### src/rtl/dct2_row_sched_if.sv
// Row-stream bundle for dct2_row_sched: block control, input row stream,
// core hand-off and transformed row stream, grouped for one connection.
interface dct2_row_sched_if #(
    parameter int IN_W  = 288,
    parameter int OUT_W = 512
);
    logic             start;
    logic [1:0]       size;
    logic             in_valid;
    logic             in_ready;
    logic [IN_W-1:0]  in_row;
    logic [IN_W-1:0]  core_x;
    logic [1:0]       core_n;
    logic [OUT_W-1:0] core_y;
    logic             out_valid;
    logic             out_ready;
    logic [OUT_W-1:0] out_row;
    logic [4:0]       out_idx;
    logic             out_last;
    logic             busy;
    logic             done;

    // Scheduler side
    modport slave (
        input  start, size, in_valid, in_row, core_y, out_ready,
        output in_ready, core_x, core_n, out_valid, out_row, out_idx,
               out_last, busy, done
    );

    // Environment side: source of rows, the 1-D core and the row sink
    modport master (
        output start, size, in_valid, in_row, core_y, out_ready,
        input  in_ready, core_x, core_n, out_valid, out_row, out_idx,
               out_last, busy, done
    );
endinterface

### src/rtl/dct2_row_sched.sv
// Row scheduler for a 2-D DCT: streams the rows of a 4/8/16/32-row block
// through an external combinational 1-D core using a two-stage pipeline
// (stage A holds the core operand, stage B the registered core result).
module dct2_row_sched #(
    parameter int IN_W  = 288,
    parameter int OUT_W = 512
) (
    input  logic            clk,
    input  logic            rst_n,
    dct2_row_sched_if.slave bus
);

    typedef enum logic [1:0] {
        IDLE  = 2'd0,
        RUN   = 2'd1,
        FLUSH = 2'd2,
        DONE  = 2'd3
    } state_t;

    state_t           state;
    logic [1:0]       size_q;
    logic [5:0]       in_cnt;
    logic [5:0]       out_cnt;
    logic             busy_q;
    logic             done_q;

    // Stage A: operand presented to the core
    logic [IN_W-1:0]  core_x_q;
    logic             a_valid;
    logic [4:0]       a_idx;

    // Stage B: registered core result
    logic [OUT_W-1:0] out_row_q;
    logic             out_valid_q;
    logic [4:0]       out_idx_q;

    logic [5:0]       rows;
    logic [5:0]       last_idx;
    logic             advance;
    logic             in_ready_c;
    logic             accept;
    logic             out_hs;
    logic             out_last_c;

    // Rows per block follow the latched size code: 4, 8, 16 or 32
    assign rows     = 6'd4 << size_q;
    assign last_idx = rows - 6'd1;

    // Stage A moves into B whenever B is empty or being drained this cycle
    assign advance    = a_valid && (!out_valid_q || bus.out_ready);
    assign in_ready_c = (state == RUN) && (in_cnt < rows) && (!a_valid || advance);
    assign accept     = bus.in_valid && in_ready_c;
    assign out_hs     = out_valid_q && bus.out_ready;
    assign out_last_c = out_valid_q && ({1'b0, out_idx_q} == last_idx);

    // Block-level control: state, size latch, row counters, busy/done flags
    always_ff @(posedge clk or negedge rst_n) begin
        if (!rst_n) begin
            state   <= IDLE;
            size_q  <= 2'b00;
            in_cnt  <= 6'd0;
            out_cnt <= 6'd0;
            busy_q  <= 1'b0;
            done_q  <= 1'b0;
        end else begin
            if (accept) begin
                in_cnt <= in_cnt + 6'd1;
            end
            if (out_hs) begin
                out_cnt <= out_cnt + 6'd1;
            end
            case (state)
                IDLE: begin
                    if (bus.start) begin
                        state   <= RUN;
                        size_q  <= bus.size;
                        in_cnt  <= 6'd0;
                        out_cnt <= 6'd0;
                        busy_q  <= 1'b1;
                    end
                end
                RUN: begin
                    // All rows taken in; remaining work is draining the pipe
                    if (in_cnt == rows) begin
                        state <= FLUSH;
                    end
                end
                FLUSH: begin
                    if (out_hs && out_last_c) begin
                        state  <= DONE;
                        done_q <= 1'b1;
                    end
                end
                DONE: begin
                    state  <= IDLE;
                    done_q <= 1'b0;
                    busy_q <= 1'b0;
                end
                default: begin
                    state  <= IDLE;
                    done_q <= 1'b0;
                    busy_q <= 1'b0;
                end
            endcase
        end
    end

    // Stage A: capture an accepted row for the core, release it when B takes it
    always_ff @(posedge clk or negedge rst_n) begin
        if (!rst_n) begin
            core_x_q <= '0;
            a_valid  <= 1'b0;
            a_idx    <= 5'd0;
        end else begin
            if (accept) begin
                core_x_q <= bus.in_row;
                a_idx    <= in_cnt[4:0];
                a_valid  <= 1'b1;
            end else if (advance) begin
                a_valid  <= 1'b0;
            end
        end
    end

    // Stage B: register the core result; hold it steady while downstream stalls
    always_ff @(posedge clk or negedge rst_n) begin
        if (!rst_n) begin
            out_row_q   <= '0;
            out_idx_q   <= 5'd0;
            out_valid_q <= 1'b0;
        end else begin
            if (advance) begin
                out_row_q   <= bus.core_y;
                out_idx_q   <= a_idx;
                out_valid_q <= 1'b1;
            end else if (out_hs) begin
                out_valid_q <= 1'b0;
            end
        end
    end

    assign bus.in_ready  = in_ready_c;
    assign bus.core_x    = core_x_q;
    assign bus.core_n    = size_q;
    assign bus.out_valid = out_valid_q;
    assign bus.out_row   = out_row_q;
    assign bus.out_idx   = out_idx_q;
    assign bus.out_last  = out_last_c;
    assign bus.busy      = busy_q;
    assign bus.done      = done_q;

endmodule

### src/flat_wrapper.sv
// flat-port wrapper written by rule: the top's interface ports become plain ports
module dct2_row_sched_flat 
#(
    parameter int IN_W  = 288,
    parameter int OUT_W = 512
)
  (clk, rst_n, bus_start, bus_size, bus_in_valid, bus_in_row, bus_core_y, bus_out_ready, bus_in_ready, bus_core_x, bus_core_n, bus_out_valid, bus_out_row, bus_out_idx, bus_out_last, bus_busy, bus_done);
  dct2_row_sched_if #(.IN_W(IN_W), .OUT_W(OUT_W)) bus_i ();
  input  logic clk;
  input  logic rst_n;
  input wire logic [$bits(bus_i.start)-1:0] bus_start;
  input wire logic [$bits(bus_i.size)-1:0] bus_size;
  input wire logic [$bits(bus_i.in_valid)-1:0] bus_in_valid;
  input wire logic [$bits(bus_i.in_row)-1:0] bus_in_row;
  input wire logic [$bits(bus_i.core_y)-1:0] bus_core_y;
  input wire logic [$bits(bus_i.out_ready)-1:0] bus_out_ready;
  output wire logic [$bits(bus_i.in_ready)-1:0] bus_in_ready;
  output wire logic [$bits(bus_i.core_x)-1:0] bus_core_x;
  output wire logic [$bits(bus_i.core_n)-1:0] bus_core_n;
  output wire logic [$bits(bus_i.out_valid)-1:0] bus_out_valid;
  output wire logic [$bits(bus_i.out_row)-1:0] bus_out_row;
  output wire logic [$bits(bus_i.out_idx)-1:0] bus_out_idx;
  output wire logic [$bits(bus_i.out_last)-1:0] bus_out_last;
  output wire logic [$bits(bus_i.busy)-1:0] bus_busy;
  output wire logic [$bits(bus_i.done)-1:0] bus_done;
  assign bus_i.start = bus_start;
  assign bus_i.size = bus_size;
  assign bus_i.in_valid = bus_in_valid;
  assign bus_i.in_row = bus_in_row;
  assign bus_i.core_y = bus_core_y;
  assign bus_i.out_ready = bus_out_ready;
  assign bus_in_ready = bus_i.in_ready;
  assign bus_core_x = bus_i.core_x;
  assign bus_core_n = bus_i.core_n;
  assign bus_out_valid = bus_i.out_valid;
  assign bus_out_row = bus_i.out_row;
  assign bus_out_idx = bus_i.out_idx;
  assign bus_out_last = bus_i.out_last;
  assign bus_busy = bus_i.busy;
  assign bus_done = bus_i.done;
  dct2_row_sched #(.IN_W(IN_W), .OUT_W(OUT_W)) u_core (.clk(clk), .rst_n(rst_n), .bus(bus_i));
endmodule
### config.mk
export PLATFORM = asap7
export DESIGN_NAME = dct2_row_sched_flat
export DESIGN_NICKNAME = d
export VERILOG_FILES = /design/src/rtl/dct2_row_sched_if.sv /design/src/rtl/dct2_row_sched.sv /design/src/flat_wrapper.sv
export SDC_FILE = /design/constraint.sdc
export NUM_CORES = 1
export LEC_CHECK = 0
export ABC_AREA = 1
export BUFFER_PORTS_ARGS = -buffer_cell BUFx2_ASAP7_75t_R
export CORE_AREA = 2.5 2.5 53.5 53.7
export CORNER = TC
export DETAILED_ROUTE_END_ITERATION = 12
export DIE_AREA = 0 0 56 56.2
export SYNTH_ARGS = -nofsm -noshare
export SYNTH_HDL_FRONTEND = slang
export SYNTH_SLANG_ARGS = --single-unit
### constraint.sdc
# times in ps, capacitances in fF
create_clock -name clk -period 570 [get_ports clk]
set_input_delay 114 -clock clk [delete_from_list [all_inputs] [get_ports clk]]
set_output_delay 114 -clock clk [all_outputs]
set_load 1 [all_outputs]
==> Word-level counts from Yosys, hierarchy flattened <==
Index checks and enable logic that the tools add are counted.
{ "word_totals": {"wordCells": 58, "inputBits": 807, "reg_bits": 824, "out_inout_bits": 812} }
{ "classes": {"reduce_logical": 20, "shift": 1, "magnitude_cmp": 1, "n_mux": 15, "eq_ne": 8, "addsub": 2} }
{ "ops": {"columns": ["op", "n"], "rows": [
  ["2-to-1 mux 6 bit", 3],
  ["one-hot mux 2 bit (4 select lines)", 1],
  ["nonzero test 2 bit", 4],
  ["logical AND 1 bit", 7],
  ["adder 6 x 1 -> 6 bit (second input constant)", 1],
  ["equality test 5 x 6 -> 1 bit", 1],
  ["equality test 6 bit", 1],
  ["less-than comparator 6 bit", 1],
  ["2-to-1 mux 1 bit", 6],
  ["2-to-1 mux 2 bit", 3],
  ["AND reduction 2 bit", 3],
  ["left shift 3 x 2 -> 6 bit (first input constant)", 1],
  ["subtractor 6 x 1 -> 6 bit (second input constant)", 1],
  ["equality test 2 bit (second input constant)", 2],
  ["!= test 2 bit (second input constant)", 2],
  ["one-hot mux 1 bit (2 select lines)", 2],
  ["AND reduction 3 bit", 1],
  ["equality test 2 x 1 -> 1 bit (second input constant)", 1],
  ["zero test 1 bit", 2],
  ["zero test 2 bit", 1],
  ["logical OR 1 bit", 2],
  ["!= test 2 x 1 -> 1 bit (second input constant)", 1]
]} }

==> Logic depth before layout (Yosys ltp) <==
Gate-level depths: netlist (run 1).
{ "logic_depth": {"ltp_word": 9, "mapped_depth": 10, "ltp_nobuf": 8} }

==> Least setup slack after synthesis (run 1) <==
Ideal clock, no wire load.
{ "synth_timing": {"path_kind": "input-to-reg", "startpoint": "input bus_out_ready", "endpoint": "register u_core.out_row_q[389], in the netlist u_core.bus.out_row[389]", "path_buffers": 4, "required_ps": 551.2, "setup_time_ps": 18.8, "path_stages": 7, "arrival_ps": 287.3, "setup_slack_ps": 263.9, "cell_sequence": "INVx1 AO21x1 BUFx2 BUFx3 BUFx2 BUFx2 OA21x2"} }
{ "synth_between": {"elab_chain_cells": 2} }
{ "synth_lines": {"columns": ["element", "line", "text"], "rows": [
  ["from (decl)", "flat_wrapper.sv:16", "input wire logic [$bits(bus_i.out_ready)-1:0] bus_out_ready;"],
  ["logical OR 1 bit", "dct2_row_sched.sv:50", "assign advance = a_valid && (!out_valid_q || bus.out_ready);"],
  ["logical AND 1 bit", "dct2_row_sched.sv:50", null],
  ["to (signal assigned)", "dct2_row_sched.sv:133", "out_row_q <= bus.core_y;"],
  ["to (decl)", "dct2_row_sched.sv:33", "logic [OUT_W-1:0] out_row_q;"]
]} }
Every way passes these cells.
A chain may end at the register's enable or synchronous reset.

==> Final worst setup path (run 1) <==
{ "layout_timing": {"startpoint": "register u_core.size_q[0], in the netlist u_core.bus.core_n[0]", "endpoint": "output bus_out_last"} }
{ "layout_between": {"elab_chain_cells": 4} }
{ "layout_lines": {"columns": ["element", "line", "text"], "rows": [
  ["from (decl)", "dct2_row_sched.sv:21", "logic [1:0] size_q;"],
  ["from (signal assigned)", "dct2_row_sched.sv:76", "size_q <= bus.size;"],
  ["left shift 3 x 2 -> 6 bit", "dct2_row_sched.sv:46", "assign rows = 6'd4 << size_q;"],
  ["subtractor 6 x 1 -> 6 bit", "dct2_row_sched.sv:47", "assign last_idx = rows - 6'd1;"],
  ["equality test 5 x 6 -> 1 bit", "dct2_row_sched.sv:54", "assign out_last_c = out_valid_q && ({1'b0, out_idx_q} == last_idx);"],
  ["logical AND 1 bit", "dct2_row_sched.sv:54", null],
  ["to (decl)", "flat_wrapper.sv:23", "output wire logic [$bits(bus_i.out_last)-1:0] bus_out_last;"]
]} }
Every way passes these cells.

==> results by group, run 1 <==
Yosys
  • Synth area leaders: DFFASRHQNx1, OA21x2, NAND2x1, NAND2x2, INVx1
  • Netlist cell types: 27
  • Synth area leader: DFFASRHQNx1
  • Avg Cell Area, Syn: 0.156 um2
  • Top FF cell, synth: DFFASRHQNx1
  • Synth Instances: 3537
  • Top cell type's share of synthesized area: 56.5%
  • Post-synthesis register bit count: roughly 820
  • Compound-gate portion of the synthesized area: 16.3%
  • XOR/XNOR Fraction of Synth Area: 0.203%
  • Async SR Flop Fraction: 100%
  • Simple-Gate Fraction of Synth Area: 16.6%
  • Largest family of logic cells by synthesized area: simple AND/OR/NAND/NOR gates
  • Adder-cell share of the synthesized area: 0%
  • Yosys warns: 1
  • Sequential share of the synthesized area: a little under three fifths
  • Synthesized cell area: 552 um2

Floorplan
  • DIE AREA: ~0.0031 mm2
  • Core Area: 0.00258 mm2
  • Chip Height: 56.2 um
  • Row count: 188
  • IO Count: 1619
  • Die Width: 56 um
  • Initial Util: 21.4%

Worst setup path
  • Slowest stage delay, CP: 117 ps
  • Critical path startpoint category: flip-flop
  • Worst path required time: 456 ps
  • Crit-path cells: NOR2x1 > XOR2x2 > AND4x1 > BUFx2
  • Reg2reg setup slack: 83 ps
  • Reg2reg end: u_core.bus.core_x[118]$_DFFE_PN0P_
  • Crit path arrival time: 393 ps
  • Worst R2R Path Depth: 8
  • Crit Reg-Reg Startpoint: u_core.bus.core_n[0]$_DFFE_PN0P_
  • CP max stage cell: DFFASRHQNx1
  • CP endpoint kind: primary output
  • Max FO, Critical Path: 11
  • Setup Crit Path Kind: reg2out

GRT
  • First-pass GRT wire length: 35.3 mm
  • Vias in the first global route: 38600
  • Global route overflow: 0
  • GRT Total Usage: 10.1%
  • Pin count of the biggest net entering global routing: between 100 and 150

STA
  • Final Slew Violations: 32
  • Max Freq: slightly below 2 GHz
  • Final Hold Violating Endpoints: 0
  • Setup TNS: 0 ps
  • Slew Limit Headroom: -11.4%
  • Min Clock Period, post-route: roughly 500 ps
  • Tcrit/Tclk final: roughly 90%
  • Setup repair after global routing missed its margin: false
  • Clk_skew: about 13 ps
  • Slew @ Worst Pin: 356 ps
  • Final Setup Violations: 0

Finish
  • Final nets: 6732
  • Share of cells above drive strength 1: roughly 44%
  • # diodes: 0
  • P&R area growth vs syn: 34.0%

Status
  • Failing checks: max-slew violations
  • Status: finished with violations

Worst hold path
  • Hold Crit Start: bus_in_row[240]
  • Hold endpoint: u_core.bus.core_x[240]$_DFFE_PN0P_
  • Hold path depth: 3
  • Hold Crit Class: in2reg

CTS
  • Clk root buf: BUFx16f
  • Total CTS buffers: 50
  • Clock Pin Slew Worst Setup and Hold Paths: 18 ps
  • H-Tree Depth: 2
  • CTS sink cnt: 824
  • CTS tree: done
  • Post CTS Setup Buffer Count: 0
  • Clock latency on the worst-skew pair: 100 ps
  • Max clock buf depth: 3

Power
  • Final total power: 10.1 mW
  • Static Leakage: 507 nW
  • Peak supply drop: 3.72 mV
  • Pwr/cell area: 13700 mW/mm2

Drt
  • Drt total wl: ~28 mm
  • Wl on M2: 7.99 mm
  • TritonRoute pass-1 iters: 4
  • DR vias/cell: about 6.7
  • M4 Wirelength: between 5 and 6 mm
  • M3 Wirelength: 10.4 mm
  • Initial drt markers: between 1000 and 1500
  • DR WL/cell: between 4 and 5 um
  • Vias: 44100
  • DR DRC count: 0
  • Antenna-violating nets left: 0

Run
  • Maxcap violations: 0

Placement
  • Placer Congestion: 0.706
  • Port Buf Inserts: 1618
  • HPWL Detailed: 24.1 mm
## cell type report
type,instances,area (um2)
Clock inverter,17,1.82
Multi-Input combinational cell,1700,183
Timing Repair Buffer,1699,128
Tie cell,824,36.0
Clock buffer,75,25.9
Fill cell,11700,1840
Sequential cell,824,312
Inverter,826,36.2
Tap cell,566,16.5
## report_power, final
part           total (mW)  internal [mW]  switching (mW)
logic                4.69           2.17            2.51
registers            3.72           3.02           0.702
clock network        1.70           1.03           0.673
total                10.1           6.21            3.89
## logic make-up after synthesis
logic type	Yosys count
XOR/XNOR	7
flip-flops	824
buffers and inverters	1012
other	1
AND/OR/NAND/NOR	854
AO/OA/AOI/OAI	839
## registers in the layout, summed over array words and instances, names as in the netlist
signal / flops
u_core.a_idx: 5
u_core.a_valid: 1
u_core.bus.busy: 1
u_core.bus.core_n: 2
u_core.bus.core_x: 288
u_core.bus.done: 1
u_core.bus.out_idx: 5
u_core.bus.out_row: 512
u_core.bus.out_valid: 1
u_core.in_cnt: 6
u_core.state: 2
## stage by stage
stage / util, % / hold slack, ps / setup WS (ps) / cell area [um2] / cells
CTS: 28.6 / 8.24 / 34.0 / 740 / 6531
floorplan: - / 54.7 / 264 / 588 / 4360
finish: 28.6 / 30.8 / 62.8 / 740 / 6531
detailed placement: 27.6 / 56.4 / 93.7 / 712 / 6438
global placement: 27.6 / 56.3 / 95.8 / 712 / 6438
global route: 28.6 / 21.0 / 31.8 / 740 / 6531
## routing by layer
| metal | share of wire [%] | global-route usage, % |
|---|---|---|
| M2 | 29 | 17.9 |
| M3 | 37 | 16.0 |
| M4 | 21 | 9.82 |
| M5 | 13 | 7.29 |
| M6 | 0.022 | 0.00776 |
| M7 | 0.18 | 0.117 |
## cell usage in the layout (no fill, tap or decap), types with 3 or more instances in the layout
cell	instances
BUFx3	41
XOR2x2	6
AND3x1	3
INVx5	3
BUFx2	1626
BUFx8	5
BUFx6f	28
TIEHIx1	824
BUFx10	20
INVx6	4
INVx1	822
BUFx24	49
OA21x2	512
NOR2x1	19
AO21x1	12
OAI21x1	300
BUFx16f	5
DFFASRHQNx1	824
INVx3	6
AOI21x1	12
NAND2x1	544
NAND3x1	4
NAND2x2	278
INVx4	5
## how the worst max path moves through the flow
stage                                     startpoint                             endpoint  slack (ps)  depth (start not counted)
CTS                 u_core.bus.core_n[0]$_DFFE_PN0P_                         bus_out_last          34                          4
global placement    u_core.bus.core_n[0]$_DFFE_PN0P_     u_core.bus.core_x[1]$_DFFE_PN0P_          96                          8
detailed placement  u_core.bus.core_n[0]$_DFFE_PN0P_     u_core.bus.core_x[1]$_DFFE_PN0P_          94                          8
finish              u_core.bus.core_n[0]$_DFFE_PN0P_                         bus_out_last          63                          4
floorplan                              bus_out_ready  u_core.bus.out_row[389]$_DFFE_PN0P_         264                          7
global route        u_core.bus.core_n[0]$_DFFE_PN0P_                         bus_out_last          32                          4
## what timing repair did
action,in CTS,in global routing
hold endpoints to repair,3,0
hold buffers,1,0
resized for setup,0,0
## Yosys cell counts (8+ instances only)
library cell	instances
BUFx12f	33
BUFx3	22
DFFASRHQNx1	824
AO21x1	13
BUFx6f	8
OAI21x1	300
OA21x2	512
INVx1	822
AOI21x1	12
NOR2x1	19
BUFx2	118
NAND2x1	544
NAND2x2	278
## critical path: cells and delay by family, from the launching register on
kind          cells  cell delay, ps
xor+xnor          1              45
buf+inv           1              35
flops             1             117
simple gates      2              92
No activity file was read; power rests on OpenSTA's default activity.
==> run 2, diff against run 1 <==
Settings changed: CTS_BUF_LIST set to BUFx16f_ASAP7_75t_R.
==> run 2 against run 1 <==
The run still ends with max-slew violations unresolved. Flip-flop and latch count unchanged. Clock power decreased by 21%. Final area decreased by 1.1%. Die area unchanged. Register-to-register slack got worse by 4 ps. Global-route usage about the same. Clock-buffer cell count decreased by 22. First-iteration DRC count decreased by 7.2%. Clock skew increased by 9.9 ps. Maximum frequency increased by 0.68%. Worst setup slack improved by 3.4 ps. Critical path type unchanged. Critical endpoint unchanged.
==> results by group, run 2 (same netlist as run 1, synthesis figures left out) <==
Status
  • Status: finished with violations (unchanged)
  • Failing checks: max-slew violations (unchanged)

Finish
  • Commonest non-fill, non-tap cell in the layout: BUFx2 (unchanged)
  • Final nets: 6731 (was 6732)
  • P&R area growth vs syn: 32.5% (was 34.0%)
  • Share of cells above drive strength 1: 43.4% (was 43.5%)
  • Post-route cell area: 732 um2 (was 740 um2)
  • # diodes: 0 (unchanged)
  • Max reg flops: 512 (unchanged)
  • Final Non-Filler Cells: 6529 (was 6531)
  • Most frequent cells in the layout: BUFx2, INVx1, DFFASRHQNx1, TIEHIx1, NAND2x1 (was BUFx2, DFFASRHQNx1, TIEHIx1, INVx1, NAND2x1)

Worst setup path
  • Setup Crit Path Kind: reg2out (unchanged)
  • Reg2reg setup slack: 79 ps (was 83 ps)
  • Critical path startpoint category: flip-flop (unchanged)
  • CP endpoint kind: primary output (unchanged)
  • Worst path required time: 456 ps (about the same)
  • Crit path arrival time: 390 ps (was 393 ps)
  • Crit Reg-Reg Startpoint: u_core.bus.core_n[0]$_DFFE_PN0P_ (unchanged)
  • Setup crit start: u_core.bus.core_n[0]$_DFFE_PN0P_ (unchanged)
  • Max FO, Critical Path: 11 (unchanged)

STA
  • Tcrit/Tclk final: 88.4% (was 89.0%)
  • Setup TNS: 0 ps (unchanged)
  • Max Freq: 1.99 GHz (was 1.97 GHz)
  • Setup repair after global routing missed its margin: false (unchanged)
  • Final Hold Violating Endpoints: 0 (unchanged)
  • Clk_skew: 22.8 ps (was 12.9 ps)
  • Final Slew Violations: 34 (was 32)
  • Slew @ Worst Pin: 357 ps (was 356 ps)
  • Final Setup Violations: 0 (unchanged)
  • Min Clock Period, post-route: 504 ps (was 507 ps)
  • Slew Limit Headroom: -11.6% (was -11.4%)

Drt
  • DR WL/cell: 4.24 um (about the same)
  • Drt total wl: 27.7 mm (about the same)
  • DR vias/cell: 6.76 (was 6.75)
  • Initial drt markers: 1150 (was 1239)
  • Vias: 44100 (about the same)
  • Antenna-violating nets left: 0 (unchanged)
  • DR DRC count: 0 (unchanged)
  • TritonRoute pass-1 iters: 4 (unchanged)

Floorplan
  • Core Area: 0.00258 mm2 (unchanged)
  • DIE AREA: 0.00315 mm2 (unchanged)
  • Row count: 188 (unchanged)
  • Initial Util: 21.4% (unchanged)
  • IO Count: 1619 (unchanged)
  • Chip Height: 56.2 um (unchanged)
  • Die Width: 56 um (unchanged)

GRT
  • Pin count of the biggest net entering global routing: 107 (unchanged)
  • Vias in the first global route: 38500 (was 38600)
  • First-pass GRT wire length: 35.3 mm (about the same)
  • Global route overflow: 0 (unchanged)
  • GRT Total Usage: 10.1% (about the same)

CTS
  • CTS sink cnt: 824 (unchanged)
  • CTS tree: done (unchanged)
  • Max clock buf depth: 3 (unchanged)
  • Clock Pin Slew Worst Setup and Hold Paths: 20 ps (was 18 ps)
  • H-Tree Depth: 2 (unchanged)
  • Total CTS buffers: 50 (unchanged)
  • Clock latency on the worst-skew pair: 105 ps (was 100 ps)
  • CTS resizes: 0 (unchanged)
  • Hold Buf Count CTS: 0 (was 1)
  • Clk root buf: BUFx16f (unchanged)
  • Post CTS Setup Buffer Count: 0 (unchanged)

Power
  • Static Leakage: 494 nW (was 507 nW)
  • Peak supply drop: 3.49 mV (was 3.72 mV)
  • Pwr/cell area: 13300 mW/mm2 (was 13700 mW/mm2)

Placement
  • Port Buf Inserts: 1618 (unchanged)
  • Placer Congestion: 0.706 (unchanged)
  • HPWL Detailed: 24.1 mm (unchanged)
  • Placed cell area: 712 um2 (unchanged)
  • Placed insts: 6438 (unchanged)

Worst hold path
  • Hold Crit Class: in2async (was in2reg)

Run
  • Maxcap violations: 0 (unchanged)
run 2: cell types whose count changed in the layout (fill, tap and decap cells not counted), sizes merged:
cell  delta
INV     +21
BUF     -23
run 2: cell type report:
type                    count  area (um2)
inverters                 826        36.2
clock buffers              53        17.0
flip-flops and latches    824         312
clock inverters            38        2.95
fillers                 11800        1850
well taps                 566        16.5
multi-input cells        1700         183
tie cells                 824        36.0
repair buffers           1698         128
run 2: routing by layer:
metal	track usage [%]	vias up	routed length [um]
M7	0.117	-	51
M6	0.00776	10	7
M5	7.31	22	3520
M4	9.76	1075	5800
M3	15.9	3997	10400
M2	18.0	24600	7960
M1	-	14400	-
run 2: power breakdown:
group | internal [mW] | total, mW | switching (mW) | leakage (nW)
clock network | 0.663 | 1.34 | 0.675 | 30.0
logic | 2.17 | 4.68 | 2.51 | 314
registers | 3.01 | 3.72 | 0.702 | 149
run 2: per-stage QoR:
| stage | utilization (%) | worst slack (ps) | total power, mW | hold slack (ps) |
|---|---|---|---|---|
| CTS | 28.3 | 38.8 | 9.83 | 4.90 |
| global placement | 27.6 | 95.8 | 8.46 | 56.3 |
| floorplan | - | 264 | 6.65 | 54.7 |
| finish | 28.3 | 66.3 | 9.74 | 24.6 |
| global route | 28.3 | 37.5 | 10.1 | 14.1 |
| detailed placement | 27.6 | 93.7 | 8.49 | 56.4 |
run 2: worst paths after layout:
| path | depth (start not counted) | to |
|---|---|---|
| max reg2reg | 8 | u_core.bus.core_x[118]$_DFFE_PN0P_ |
| min | 1 | u_core.bus.core_x[245]$_DFFE_PN0P_ |
| min reg2reg | 1 | u_core.bus.core_x[218]$_DFFE_PN0P_ |
| max in group asynchronous | 2 | u_core.bus.out_row[128]$_DFFE_PN0P_ |
| min in group clk | 3 | u_core.bus.core_x[278]$_DFFE_PN0P_ |
| max | 4 | bus_out_last |
run 2: worst max-delay path, cell delays in order, from the launching register on:
cell and delay (ps):
DFFASRHQNx1 117, NOR2x1 52, XOR2x2 45, AND4x1 41, BUFx2 35
==> run 3, diff against run 2 <==
--- a/config.mk
+++ b/config.mk
@@ -14,2 +14,3 @@
 export DIE_AREA = 0 0 56 56.2
+export PLACE_DENSITY = 0.42
 export SYNTH_ARGS = -nofsm -noshare
--- a/constraint.sdc
+++ b/constraint.sdc
@@ -4,2 +4,2 @@
 set_output_delay 114 -clock clk [all_outputs]
-set_load 1 [all_outputs]
+set_load 2 [all_outputs]
==> run 3 against run 2 <==
Clock skew shrank 8.4 ps. Largest cell class unchanged. Worst setup slack better by 0.61 ps. The flow now finishes without violations. Register-to-register slack worse by 12 ps. Die area stayed put. Non-clock buffer count shrank 6. Clock-buffer cell count is the same.
==> results by group, run 3 (same netlist as run 1, synthesis figures left out) <==
Status
  • Status: complete, no violations (was finished with violations)

Power
  • Peak supply drop: 4.24 mV (was 3.49 mV)
  • Gate power share: 49.7% (was 48.1%)
  • Static Leakage: 491 nW (was 494 nW)
  • Sw Share: 41.7% (was 39.9%)
  • Part of the power in registers: 36.9% (was 38.2%)
  • Pwr/cell area: 13700 mW/mm2 (was 13300 mW/mm2)
  • Switching Power: 4.18 mW (was 3.88 mW)
  • Clk pwr share: 13.5% (was 13.7%)
  • Internal power: 5.85 mW (about the same)

Worst setup path
  • Crit path arrival time: 573 ps (was 390 ps)
  • Worst path required time: 640 ps (was 456 ps)
  • Crit Reg-Reg Startpoint: u_core.bus.core_n[1]$_DFFE_PN0P_ (was u_core.bus.core_n[0]$_DFFE_PN0P_)
  • Critical path startpoint category: flip-flop (unchanged)
  • Reg2reg end: u_core.bus.core_x[269]$_DFFE_PN0P_ (was u_core.bus.core_x[118]$_DFFE_PN0P_)
  • WP buf/inv: 2 (was 1)
  • Reg2reg setup slack: 67 ps (was 79 ps)
  • Setup Crit Path Kind: reg2reg (was reg2out)
  • CP max stage cell: DFFASRHQNx1 (unchanged)
  • Most used cell along the critical path: NOR3x2
  • Worst R2R Path Depth: 8 (unchanged)
  • Crit-path cells: NOR2x1 > XOR2x2 > NOR3x2 > NOR3x2 > BUFx10 > BUFx24 > NAND2x2 > OAI21x1 (was NOR2x1 > XOR2x2 > AND4x1 > BUFx2)
  • Top delay family on crit path: simple AND/OR/NAND/NOR gates (was flip-flops)
  • Max FO, Critical Path: 62 (was 11)
  • Slowest stage delay, CP: 114 ps (was 117 ps)
  • CP endpoint kind: flip-flop (was primary output)

STA
  • Slew Limit Headroom: 24.6% (was -11.6%)
  • Clk_skew: 14.4 ps (was 22.8 ps)
  • Setup repair after global routing missed its margin: false (unchanged)
  • Post-route setup slack: 66.9 ps (was 66.3 ps)
  • Slew @ Worst Pin: 241 ps (was 357 ps)
  • Final Setup Violations: 0 (unchanged)
  • Tcrit/Tclk final: 88.3% (was 88.4%)
  • Setup TNS: 0 ps (unchanged)
  • Max Freq: 1.99 GHz (about the same)
  • Final Slew Violations: 0 (was 34)
  • Final hold slack: 25.6 ps (was 24.6 ps)
  • Final Hold Violating Endpoints: 0 (unchanged)
  • Min Clock Period, post-route: 503 ps (was 504 ps)

Floorplan
  • Row count: 188 (unchanged)
  • Core Area: 0.00258 mm2 (unchanged)
  • Initial Util: 21.4% (unchanged)
  • Die Width: 56 um (unchanged)
  • Chip Height: 56.2 um (unchanged)
  • DIE AREA: 0.00315 mm2 (unchanged)
  • IO Count: 1619 (unchanged)

Drt
  • TritonRoute pass-1 iters: 4 (unchanged)
  • Drt total wl: 27.1 mm (was 27.7 mm)
  • DR DRC count: 0 (unchanged)
  • DR vias/cell: 6.53 (was 6.76)
  • DR WL/cell: 4.15 um (was 4.24 um)
  • Initial drt markers: 836 (was 1150)
  • Antenna-violating nets left: 0 (unchanged)
  • Vias: 42600 (was 44100)

GRT
  • First-pass GRT wire length: 34.5 mm (was 35.3 mm)
  • GRT Total Usage: 9.91% (was 10.1%)
  • M2 Track Usage GR: 17.8% (was 18.0%)
  • Global route overflow: 0 (unchanged)
  • GRT busiest layer: M2 (unchanged)
  • M3 layer usage reported by global route: 15.9% (about the same)
  • Pin count of the biggest net entering global routing: 85 (was 107)
  • Vias in the first global route: 37200 (was 38500)
  • GR Layer Usage M4: 9.31% (was 9.76%)

Finish
  • Final nets: 6727 (was 6731)
  • Fillers: 12400 (was 11800)
  • # diodes: 0 (unchanged)
  • P&R area growth vs syn: 32.4% (was 32.5%)
  • Max reg flops: 512 (unchanged)
  • Share of cells above drive strength 1: 43.3% (was 43.4%)
  • Commonest non-fill, non-tap cell in the layout: BUFx2 (unchanged)
  • Most frequent cells in the layout: BUFx2, INVx1, DFFASRHQNx1, TIEHIx1, NAND2x1 (unchanged)

Run
  • Maxcap violations: 0 (unchanged)

CTS
  • CTS sink cnt: 824 (unchanged)
  • Clk root buf: BUFx16f (unchanged)
  • Total CTS buffers: 52 (was 50)
  • Clock latency on the worst-skew pair: 96 ps (was 105 ps)
  • Clock Pin Slew Worst Setup and Hold Paths: 18 ps (was 20 ps)
  • Hold Buf Count CTS: 0 (unchanged)
  • CTS tree: done (unchanged)
  • Post CTS Setup Buffer Count: 0 (unchanged)
  • CTS resizes: 0 (unchanged)
  • Max clock buf depth: 3 (unchanged)
  • H-Tree Depth: 2 (unchanged)

Placement
  • Placer Congestion: 0.638 (was 0.706)
  • Port Buf Inserts: 1618 (unchanged)
  • Worst slack at placement: 96.4 ps (was 93.7 ps)
  • HPWL Detailed: 23.2 mm (was 24.1 mm)

Worst hold path
  • Hold Crit Class: in2async (unchanged)
[run 3: layer usage]
| metal | wire length (um) | part of all wire (%) | vias up |
|---|---|---|---|
| M7 | 6 | 0.022 | - |
| M6 | 16 | 0.059 | 2 |
| M5 | 3410 | 13 | 16 |
| M4 | 5030 | 19 | 1085 |
| M3 | 10200 | 38 | 3133 |
| M2 | 8450 | 31 | 23900 |
| M1 | - | - | 14400 |
[run 3: layout make-up]
| class | instances | area [um2] | share of cell area, % |
|---|---|---|---|
| clock buffer | 53 | 17.0 | 2.32 |
| clock inverter | 42 | 3.15 | 0.431 |
| inverter | 826 | 36.2 | 4.95 |
| multi-input combinational | 1700 | 183 | 25.0 |
| sequential | 824 | 312 | 42.7 |
| tap | 566 | 16.5 | 2.26 |
| tie | 824 | 36.0 | 4.93 |
| timing repair buffer | 1692 | 127 | 17.4 |
[run 3: worst max path at each step]
stage | start | endpoint | depth (start not counted)
2_1_floorplan | u_core.bus.core_n[0]$_DFFE_PN0P_ | u_core.bus.core_x[100]$_DFFE_PN0P_ | 10
6_report | u_core.bus.core_n[1]$_DFFE_PN0P_ | u_core.bus.core_x[269]$_DFFE_PN0P_ | 8
5_1_grt | u_core.bus.core_n[1]$_DFFE_PN0P_ | bus_out_last | 4
3_3_place_gp | u_core.bus.core_n[1]$_DFFE_PN0P_ | u_core.bus.core_x[35]$_DFFE_PN0P_ | 7
3_5_place_dp | u_core.bus.core_n[1]$_DFFE_PN0P_ | u_core.bus.core_x[35]$_DFFE_PN0P_ | 7
4_1_cts | u_core.bus.core_n[1]$_DFFE_PN0P_ | bus_out_last | 4
[run 3: through the flow]
step           instance area, um2  cells  power [mW]  utilization, %
3_3_place_gp                  711   6431        8.80            27.5
6_report                      732   6527        10.0            28.3
2_1_floorplan                 588   4360        6.98               -
3_5_place_dp                  711   6431        8.81            27.5
4_1_cts                       731   6526        10.2            28.3
5_1_grt                       732   6527        10.5            28.3
[run 3: power groups by stage]
stage / Combinational (mW) / Sequential (mW) / Clock [mW]
global route: 5.30 / 3.75 / 1.43
finish: 4.99 / 3.70 / 1.35
detailed placement: 5.08 / 3.73 / 0
CTS: 5.09 / 3.70 / 1.37
global placement: 5.06 / 3.74 / 0
floorplan: 3.37 / 3.61 / 0
